### src/rtl/if_fetch_unit.sv
// Instruction-fetch front end: holds the PC, fetches from instruction memory and hands instructions to decode.
// Optional build macro FETCH_CNT_EN adds a 32-bit count of instructions accepted by decode.
module if_fetch_unit #(
  parameter logic [31:0] RESET_PC = 32'h0000_0000
) (
  input  logic        clk,
  input  logic        rst,
  input  logic [31:0] npc,
  output logic [31:0] pc,
  output logic        imem_req,
  output logic [31:0] imem_addr,
  input  logic        imem_gnt,
  input  logic        imem_rvalid,
  input  logic [31:0] imem_rdata,
  output logic [31:0] instr,
  output logic        instr_valid,
  input  logic        instr_ready,
  output logic        bus_err
`ifdef FETCH_CNT_EN
  ,
  output logic [31:0] fetch_cnt
`endif
);

  typedef enum logic [1:0] {IDLE, REQ, WAIT, HOLD} state_t;

  state_t      state_q, state_d;
  logic [31:0] pc_q, pc_d;
  logic [31:0] instr_q, instr_d;
  logic        valid_q, valid_d;
  logic        err_q, err_d;
  logic        accept;

  assign accept = (state_q == HOLD) && valid_q && instr_ready;

  always_comb begin
    state_d = state_q;
    pc_d    = pc_q;
    instr_d = instr_q;
    valid_d = valid_q;
    err_d   = err_q;
    // Read data is only legitimate while waiting; anywhere else it is dropped and flagged.
    if (imem_rvalid && (state_q != WAIT)) err_d = 1'b1;
    case (state_q)
      IDLE: state_d = REQ;
      REQ:  if (imem_gnt) state_d = WAIT;
      WAIT: begin
        if (imem_rvalid) begin
          instr_d = imem_rdata;
          valid_d = 1'b1;
          state_d = HOLD;
        end
      end
      HOLD: begin
        if (accept) begin
          pc_d    = npc;
          valid_d = 1'b0;
          state_d = REQ;
        end
      end
      default: state_d = IDLE;
    endcase
  end

  always_ff @(posedge clk or posedge rst) begin
    if (rst) begin
      state_q <= IDLE;
      pc_q    <= RESET_PC;
      instr_q <= 32'h0;
      valid_q <= 1'b0;
      err_q   <= 1'b0;
    end else begin
      state_q <= state_d;
      pc_q    <= pc_d;
      instr_q <= instr_d;
      valid_q <= valid_d;
      err_q   <= err_d;
    end
  end

  // Request is a pure decode of the state, so it falls the moment reset is applied.
  assign imem_req    = (state_q == REQ);
  assign imem_addr   = pc_q;
  assign pc          = pc_q;
  assign instr       = instr_q;
  assign instr_valid = valid_q;
  assign bus_err     = err_q;

`ifdef FETCH_CNT_EN
  logic [31:0] cnt_q, cnt_d;

  assign cnt_d = accept ? cnt_q + 32'd1 : cnt_q;

  always_ff @(posedge clk or posedge rst) begin
    if (rst) cnt_q <= 32'h0;
    else     cnt_q <= cnt_d;
  end

  assign fetch_cnt = cnt_q;
`endif

endmodule
### config.mk
export PLATFORM = ihp-sg13g2
export DESIGN_NAME = if_fetch_unit
export DESIGN_NICKNAME = d
export VERILOG_FILES = /design/src/rtl/if_fetch_unit.sv
export SDC_FILE = /design/constraint.sdc
export NUM_CORES = 1
export LEC_CHECK = 0
export BUFFER_PORTS_ARGS = -buffer_cell sg13g2_buf_2
export CAP_MARGIN = 5
export CORE_MARGIN = 22
export CORE_UTILIZATION = 45
export CTS_CLUSTER_DIAMETER = 50
export DETAILED_ROUTE_END_ITERATION = 16
export PLACE_DENSITY = 0.81
export SYNTH_ARGS = -nofsm -noshare
export SYNTH_HDL_FRONTEND = slang
export SYNTH_SLANG_ARGS = --single-unit
### constraint.sdc
create_clock -name clk -period 1.8 [get_ports clk]
set_input_delay 0.09 -clock clk [delete_from_list [all_inputs] [get_ports clk]]
set_output_delay 0.09 -clock clk [all_outputs]
set_load 0.01 [all_outputs]
==> qor.yml, run 1 <==
grt_max_degree: 17
tap_cells: 0
required_ns: 2.00
start_util: 0.4647
synth_top_cell_by_area: "dfrbpq_1"
core_um2: 10730
wl_um: 13620
first_pass_iters: 4
n_antenna_cell: 0
gp_congestion: 0.6092
worstSetupEndpointType: "flip-flop"
whs_ns: 0.09898
cts_buffers: 17
first_iter_violations: 82
rows: 27
die_height_um: 149.3
failed_checks: "max-fanout violations"
worstSetupStartpointType: "flip-flop"
cts_tree: "built"
worst_pin_slew_ns: 0.4327
cp_slowest_cell: "nand4_1"
min_path_type: "input port to asynchronous set/reset pin"
p_leak_nw: 262.8
area_growth_pct: 57.79
drcViolationCount: 0
placed_cells: 335
antenna_found_initial: 0
via_per_inst: 5.079
final_nets: 491
cp.arrival_ns: 1.44
die_w_um: 149.3
fin_cells: 432
period_share: 0.6862
htreeDepth: 4
fill_cells: 426
grt_pass1_wl_um: 19480
grt_pass1_vias: 2474
cpLargestDelayFamily: "simple AND/OR/NAND/NOR gates"
post-route-util: 0.7333
cts_sinks: 68
yosys_warnings: 1
rsz0062_at_grt: "false"
dp_hpwl_um: 9351
multi_input_area_um2: 1283
fin_setup_tns_ns: 0
dieArea_um2: 22280
powerDensity_nw_per_um2: 796.9
synth.area.top_cells: "dfrbpq_1, mux2_1, buf_1"
grt_usage: 0.08440
ys_seq_area_frac: 0.6681
grt_overflow_total: 0
setup_violations: 0
yosys_most_used_dff: "dfrbpq_1"
io_pins: 168
ys_ff_latch: 68
clk_pin_slew_ns: 0.03
syn-cell-area_um2: 4986
cpPeakStageDelay_ns: 0.40
post_cts_resized: 0
vdd_drop_max_mv: 7.233
netlist.area_leader.share: 0.6681
synth_nets: 255
slew_headroom: 0.8274
seqCellArea_um2: 3331
path_class: "flip-flop to flip-flop"
clk_latency_ns: 0.33
portBuffers: 167
synthCells: 186
cts_buffer_depth: 2
status: "finished with violations"
drv_slew: 0
skew_ns: 0.002295
crit_path_max_fanout: 8
drv_fanout: 1
cp.buffers_inverters: 1
vias: 2194
clock.fmax_mhz: 809.6
path_cells: "nand4_1, buf_1, mux2_1"
drive_gt1_frac: 0.4375
wl_per_cell_um: 31.52
synth.distinct_cells: 18
period_needed_ns: 1.235
postRouteAntennaNets: 0
final_area_um2: 7867
hold_viol: 0
avgSynthCellArea_um2: 26.81
place_area_um2: 6300
cap_violations: 0
cts-root-buf: "buf_4"
-- worst register-to-register path: cells and delay by family, from the launching register on --
family                 cells  stage delay (ns)
multiplexers               1             0.19
flip-flops                 1             0.24
AND/OR/NAND/NOR            1             0.40
buffers and inverters      1             0.28
-- placed cells by master (no fill, tap or decap), drive strengths merged --
master and count:
buf 205, dfrbpq 68, dlygate4sd3 68, mux2 64
inv 15, nand2 3, o21ai 2, nor2b 2
nand4 1, a21o 1, and2 1, a22oi 1
a21oi 1
-- power by group --
group	total (mW)	switching (mW)	internal (mW)
sequential	3.29	0.294	3.00
combinational	1.87	0.776	1.09
clock	1.11	0.423	0.688
-- cell families (layout without fill, tap and decap cells) --
logic type             Yosys count  in the layout  share of synthesized area
AO/OA/AOI/OAI                    5              5                    0.01018
buffers and inverters           42            288                    0.07460
flip-flops                      68             68                     0.6681
multiplexers                    64             64                     0.2336
AND/OR/NAND/NOR                  7              7                    0.01346
-- registers in the layout, indices dropped and copies added (netlist names) --
register / count
state_q: 2
bus_err: 1
imem_addr: 32
instr_valid: 1
instr: 32
-- area by class of cell --
class	count	area share
repair buffers	256	0.3533
inverters	3	0.002076
clock buffers	17	0.04982
flip-flops and latches	68	0.4234
clock inverters	12	0.008303
multi-input cells	76	0.1631
-- synthesized netlist by cell type (2+ instances only) --
master and count:
dfrbpq_1 68, inv_1 3, mux2_1 62, nand2_1 2
buf_4 3, o21ai_1 2, mux2_2 2, buf_1 32
buf_8 3
-- what timing repair did --
action	in CTS	in global routing
endpoints found under the hold margin	67	0
hold buffers	68	0
setup buffers	0	0
-- worst paths after layout --
check                            from            end  slack [ns]  cells past startpoint
setup / recovery           state_q[0]  imem_addr[25]        0.56                      3
hold / removal                    rst  imem_addr[27]         0.1                      2
setup reg to reg           state_q[0]  imem_addr[25]        0.56                      3
hold reg to reg               bus_err        bus_err        0.28                      2
max in group asynchronous         rst   imem_addr[2]        1.19                      4
min in group clk              bus_err        bus_err        0.28                      2
-- metal layers --
layer | track usage | share of wire | wire length (µm)
Metal2 | 0.2188 | 0.56 | 7671
Metal3 | 0.1289 | 0.43 | 5823
Metal4 | 0.001267 | 0.0076 | 103
Metal5 | 0 | 0.0013 | 18
-- metrics by stage --
stage,power [mW],worst slack [ns]
3_3_place_gp,5.010,0.6017
6_report,6.270,0.5648
5_1_grt,6.550,0.4764
3_5_place_dp,5.050,0.5800
4_1_cts,6.272,0.5737
2_1_floorplan,4.220,0.3145
(Power assumes the default switching activity.)
==> run 2: changes to the inputs <==
clock period = 1.2 ns   (was 1.8 ns; I/O delays follow)
==> run 2 against run 1 <==
Compared with the run above:
- the flow still finishes with violations (max-fanout violations)
- sequential share of layout area down 0.24 points
- die area unchanged
- flip-flop and latch count unchanged
- via count up 1.5%
- maximum frequency up 15%
- critical path depth up 1
- clock power up 49%
- first-iteration DRC count up 22%
- clock skew down 0.00057 ns
- total power up 50%
- cell count up 0.69%
==> qor.yml, run 2 (synthesis results as in run 1) <==
failed_checks: "max-fanout violations"  # unchanged
cp.arrival_ns: 1.28  # was 1.44 ns
cts_tree: "built"  # unchanged
hold_viol: 0  # unchanged
grt_pass1_vias: 2405  # was 2474
status: "finished with violations"  # unchanged
worst_pin_slew_ns: 0.2226  # was 0.4327 ns
grt_overflow_total: 0  # unchanged
cp_slowest_cell: "dfrbpq_1"  # was nand4_1
cts_buffers: 17  # unchanged
die_w_um: 149.3  # unchanged
required_ns: 1.41  # was 2.00 ns
holdBufCountCts: 69  # was 68
drive_gt1_frac: 0.4529  # was 0.4375
crit_path_max_fanout: 8  # unchanged
final_nets: 494  # was 491
via_per_inst: 5.117  # was 5.079
io_pins: 168  # unchanged
period_needed_ns: 1.077  # was 1.235 ns
wl_um: 13740  # was 13620 µm
skew_ns: 0.001725  # was 0.002295 ns
final_common_cell: "buf_2"  # unchanged
mostFrequentLayoutCells: "buf_2, dlygate4sd3_1, dfrbpq_1"  # was buf_2, dfrbpq_1, dlygate4sd3_1
grt_pass1_wl_um: 19640  # was 19480 µm
grt_max_degree: 17  # unchanged
clk_pin_slew_ns: 0.03  # about the same
dp_hpwl_um: 9612  # was 9351 µm
post-route-util: 0.7375  # was 0.7333
antenna_found_initial: 0  # unchanged
n_antenna_cell: 0  # unchanged
core_um2: 10730  # unchanged
path_cells: "nor2b_2, nand2_2, buf_1, mux2_1"  # was nand4_1, buf_1, mux2_1
gp_congestion: 0.5976  # was 0.6092
htreeDepth: 4  # unchanged
portBuffers: 167  # unchanged
p_leak_nw: 261.9  # was 262.8 nW
rows: 27  # unchanged
cpLargestDelayFamily: "simple AND/OR/NAND/NOR gates"  # unchanged
die_height_um: 149.3  # unchanged
drv_fanout: 1  # unchanged
rsz0062_at_grt: "false"  # unchanged
cpPeakStageDelay_ns: 0.22  # was 0.40 ns
drcViolationCount: 0  # unchanged
slew_headroom: 0.9112  # was 0.8274
start_util: 0.4647  # unchanged
dieArea_um2: 22280  # unchanged
tap_cells: 0  # unchanged
period_share: 0.8976  # was 0.6862
grt_usage: 0.08472  # was 0.08440
setup_violations: 0  # unchanged
post_cts_resized: 0  # unchanged
postRouteAntennaNets: 0  # unchanged
vdd_drop_max_mv: 7.984  # was 7.233 mV
cap_violations: 0  # unchanged
cp.buffers_inverters: 1  # unchanged
worstSetupStartpointType: "flip-flop"  # unchanged
cts_buffer_depth: 2  # unchanged
first_pass_iters: 4  # unchanged
wl_per_cell_um: 31.58  # was 31.52 µm
vias: 2226  # was 2194
drv_slew: 0  # unchanged
clock.fmax_mhz: 928.4  # was 809.6 MHz
clk_latency_ns: 0.32  # was 0.33 ns
path_class: "flip-flop to flip-flop"  # unchanged
fin_setup_tns_ns: 0  # unchanged
powerDensity_nw_per_um2: 1189  # was 796.9 nW/µm²
min_path_type: "flip-flop to flip-flop"  # was input port to asynchronous set/reset pin
worstSetupEndpointType: "flip-flop"  # unchanged
first_iter_violations: 100  # was 82
cts-root-buf: "buf_4"  # unchanged
post-cts-setup-buffers: 0  # unchanged
cts_sinks: 68  # unchanged
area_growth_pct: 58.70  # was 57.79%
## run 2: final timing paths
path | from | to | slack, ns | depth (start not counted)
max reg2reg | state_q[1] | instr[3] | 0.12 | 4
min reg2reg | bus_err | bus_err | 0.29 | 2
min in group asynchronous | rst | instr[4] | 0.38 | 3
max in group asynchronous | rst | instr[12] | 0.38 | 5
max | state_q[1] | instr[3] | 0.12 | 4
min | bus_err | bus_err | 0.29 | 2
## run 2: area by class of cell
class | count | area [µm²]
Clock buffer | 17 | 391.9
Clock inverter | 12 | 65.32
Fill cell | 420 | 2816
Inverter | 3 | 18.14
Multi-Input combinational cell | 76 | 1283
Sequential cell | 68 | 3331
Timing Repair Buffer | 259 | 2823
## run 2: metal layers
metal | vias to the layer above | track usage | wire length, µm
Metal5 | - | 0 | 0
Metal1 | 1149 | - | -
Metal2 | 1041 | 0.2264 | 7729
Metal4 | 0 | 0.0006336 | 241
Metal3 | 36 | 0.1247 | 5766
## run 2: metrics by stage
step / instances / hold WS [ns] / cell area (µm²) / setup WS, ns / power, mW
after floorplan: 186 / 0.1289 / 4988 / 0.3427 / 6.324
after global placement: 337 / 0.2142 / 6329 / 0.1977 / 7.520
after detailed placement: 337 / 0.2016 / 6329 / 0.1188 / 7.599
after CTS: 435 / 0.2708 / 7913 / 0.1098 / 9.426
after global routing: 435 / 0.2673 / 7913 / 0.04563 / 9.840
final: 435 / 0.2888 / 7913 / 0.1229 / 9.409
## run 2: power breakdown
group	switching [mW]	internal [mW]
sequential	0.443	4.50
combinational	1.17	1.65
clock	0.622	1.03
total	2.24	7.17
## run 2: worst reg2reg max path, stage by stage (launching register included)
cell and delay [ns]:
dfrbpq_1 0.22, nor2b_2 0.16, nand2_2 0.17, buf_1 0.22, mux2_1 0.18
==> run 3: changes to the inputs <==
CORE_UTILIZATION = 49   (was 45)
PLACE_DENSITY = 0.87   (was 0.81)
clock period = 1.3 ns   (was 1.2 ns; I/O delays follow)
==> run 3 against run 2 <==
Compared with the run above:
- the run still ends with max-fanout violations unresolved
- routed wire length increased by 1.9%
- count of clock-buffer cells in the layout unchanged
- register-to-register slack improved by 0.14 ns
- combinational power decreased by 7.8%
- clock power decreased by 7%
- first-iteration DRC count decreased by 15%
- cell area decreased by 0.16%
- critical path type unchanged
- largest cell class unchanged
==> qor.yml, run 3 (synthesis results as in run 1) <==
status: "finished with violations"  # unchanged
failed_checks: "max-fanout violations"  # unchanged
drive_gt1_frac: 0.4368  # was 0.4529
rows: 26  # was 27
wl_per_cell_um: 32.19  # was 31.58 µm
cts_tree: "built"  # unchanged
first_pass_iters: 4  # unchanged
slew_headroom: 0.9033  # was 0.9112
portBuffers: 167  # unchanged
cpPeakStageDelay_ns: 0.23  # was 0.22 ns
wl_metal4_um: 301  # was 241 µm
cts_buffer_depth: 2  # unchanged
drcViolationCount: 0  # unchanged
die_height_um: 144.9  # was 149.3 µm
grt_overflow_total: 0  # unchanged
cts-root-buf: "buf_4"  # unchanged
tap_cells: 0  # unchanged
reg2regPathDepth: 4  # unchanged
post-route-util: 0.8013  # was 0.7375
cp.depth: 4  # unchanged
crit_path_max_fanout: 8  # unchanged
final_area_um2: 7900  # was 7913 µm²
path_cells: "nand4_1, buf_1, buf_1, mux2_1"  # was nor2b_2, nand2_2, buf_1, mux2_1
gp_congestion: 0.5963  # was 0.5976
setup_violations: 0  # unchanged
fin_setup_tns_ns: 0  # unchanged
crit_top_cell: "buf_1"
core_um2: 9859  # was 10730 µm²
grt_pass1_vias: 2411  # was 2405
wl_metal3_um: 5642  # was 5766 µm
clock.fmax_mhz: 961.4  # was 928.4 MHz
dieArea_um2: 20990  # was 22280 µm²
worst_pin_slew_ns: 0.2426  # was 0.2226 ns
dr.max_layer_used: "Metal4"  # unchanged
final_nets: 494  # unchanged
place_area_um2: 6316  # was 6329 µm²
hold_viol: 0  # unchanged
cpLargestDelayFamily: "buffers and inverters"  # was simple AND/OR/NAND/NOR gates
path_class: "flip-flop to flip-flop"  # unchanged
first_iter_violations: 85  # was 100
vias: 2202  # was 2226
rsz0062_at_grt: "false"  # unchanged
via_per_inst: 5.062  # was 5.117
grt_pass1_wl_um: 20070  # was 19640 µm
grt_max_degree: 17  # unchanged
final_common_cell: "buf_2"  # unchanged
dp_hpwl_um: 9722  # was 9612 µm
wl_um: 14000  # was 13740 µm
powerDensity_nw_per_um2: 1100  # was 1189 nW/µm²
htreeDepth: 4  # unchanged
die_w_um: 144.9  # was 149.3 µm
clk_latency_ns: 0.33  # was 0.32 ns
worstSetupStartpointType: "flip-flop"  # unchanged
mostFrequentLayoutCells: "buf_2, dlygate4sd3_1, dfrbpq_1"  # unchanged
hold_path_depth: 2  # unchanged
drv_slew: 0  # unchanged
min_path_type: "flip-flop to flip-flop"  # unchanged
cap_violations: 0  # unchanged
start_util: 0.5057  # was 0.4647
n_antenna_cell: 0  # unchanged
vdd_drop_max_mv: 21.56  # was 7.984 mV
wirelength_metal2_um: 8061  # was 7729 µm
cp_slowest_cell: "dfrbpq_1"  # unchanged
cp.arrival_ns: 1.25  # was 1.28 ns
antenna_found_initial: 0  # unchanged
required_ns: 1.51  # was 1.41 ns
postRouteAntennaNets: 0  # unchanged
cp.buffers_inverters: 2  # was 1
drv_fanout: 1  # unchanged
p_leak_nw: 210.4  # was 261.9 nW
skew_ns: 0.002013  # was 0.001725 ns
cts_sinks: 68  # unchanged
grt_usage: 0.09117  # was 0.08472
period_needed_ns: 1.040  # was 1.077 ns
io_pins: 168  # unchanged
period_share: 0.8001  # was 0.8976
post_cts_resized: 0  # unchanged
worstSetupEndpointType: "flip-flop"  # unchanged
area_growth_pct: 58.44  # was 58.70%
clk_pin_slew_ns: 0.03  # about the same
cts_buffers: 17  # unchanged
## run 3: changes by cell type in the layout (fill, tap and decap cells not counted)
cell / change
buf_1: +7
buf_2: -7
## run 3: repair_timing
item / in CTS / in global routing
hold buffers: 69 / 0
hold endpoints to repair: 69 / 0
endpoints found under the setup margin: 0 / 0
setup buffers: 0 / 0
## run 3: worst min-delay path, cell delays in order, from the launching register on
cell and delay [ns]:
dfrbpq_1 0.18, inv_1 0.04, o21ai_1 0.04
## run 3: area by class of cell
cell class / count / area (µm²)
Fill cell: 354 / 1960
Clock buffer: 17 / 391.9
Clock inverter: 12 / 65.32
Sequential cell: 68 / 3331
Timing Repair Buffer: 259 / 2811
Multi-Input combinational cell: 76 / 1283
Inverter: 3 / 18.14
## run 3: path summary, 6_finish.rpt
check	startpoint	to	slack, ns
worst min-delay path	bus_err	bus_err	0.29
worst max register to register	state_q[0]	imem_addr[24]	0.26
min in group asynchronous	rst	imem_addr[14]	0.39
worst max-delay path	state_q[0]	imem_addr[24]	0.26
max in group asynchronous	rst	instr[17]	0.51
worst min register to register	bus_err	bus_err	0.29
## run 3: where the power goes
group	total (mW)	switching, mW	internal [mW]
Sequential	4.55	0.405	4.15
Combinational	2.60	1.09	1.51
Clock	1.53	0.578	0.953
## run 3: stage by stage
stage / hold WS, ns / std cells / power, mW / worst slack (ns)
2_1_floorplan: 0.1339 / 186 / 5.838 / 0.4377
3_3_place_gp: 0.2222 / 337 / 6.934 / 0.3230
3_5_place_dp: 0.2094 / 337 / 7.012 / 0.2728
4_1_cts: 0.2730 / 435 / 8.706 / 0.2695
5_1_grt: 0.2678 / 435 / 9.056 / 0.1936
6_report: 0.2896 / 435 / 8.690 / 0.2599
## run 3: metal layers
layer | GRT usage | vias to the layer above
Metal1 | - | 1152
Metal3 | 0.1284 | 26
Metal2 | 0.2452 | 1024
Metal4 | 0.006788 | 0
Metal5 | 0 | -
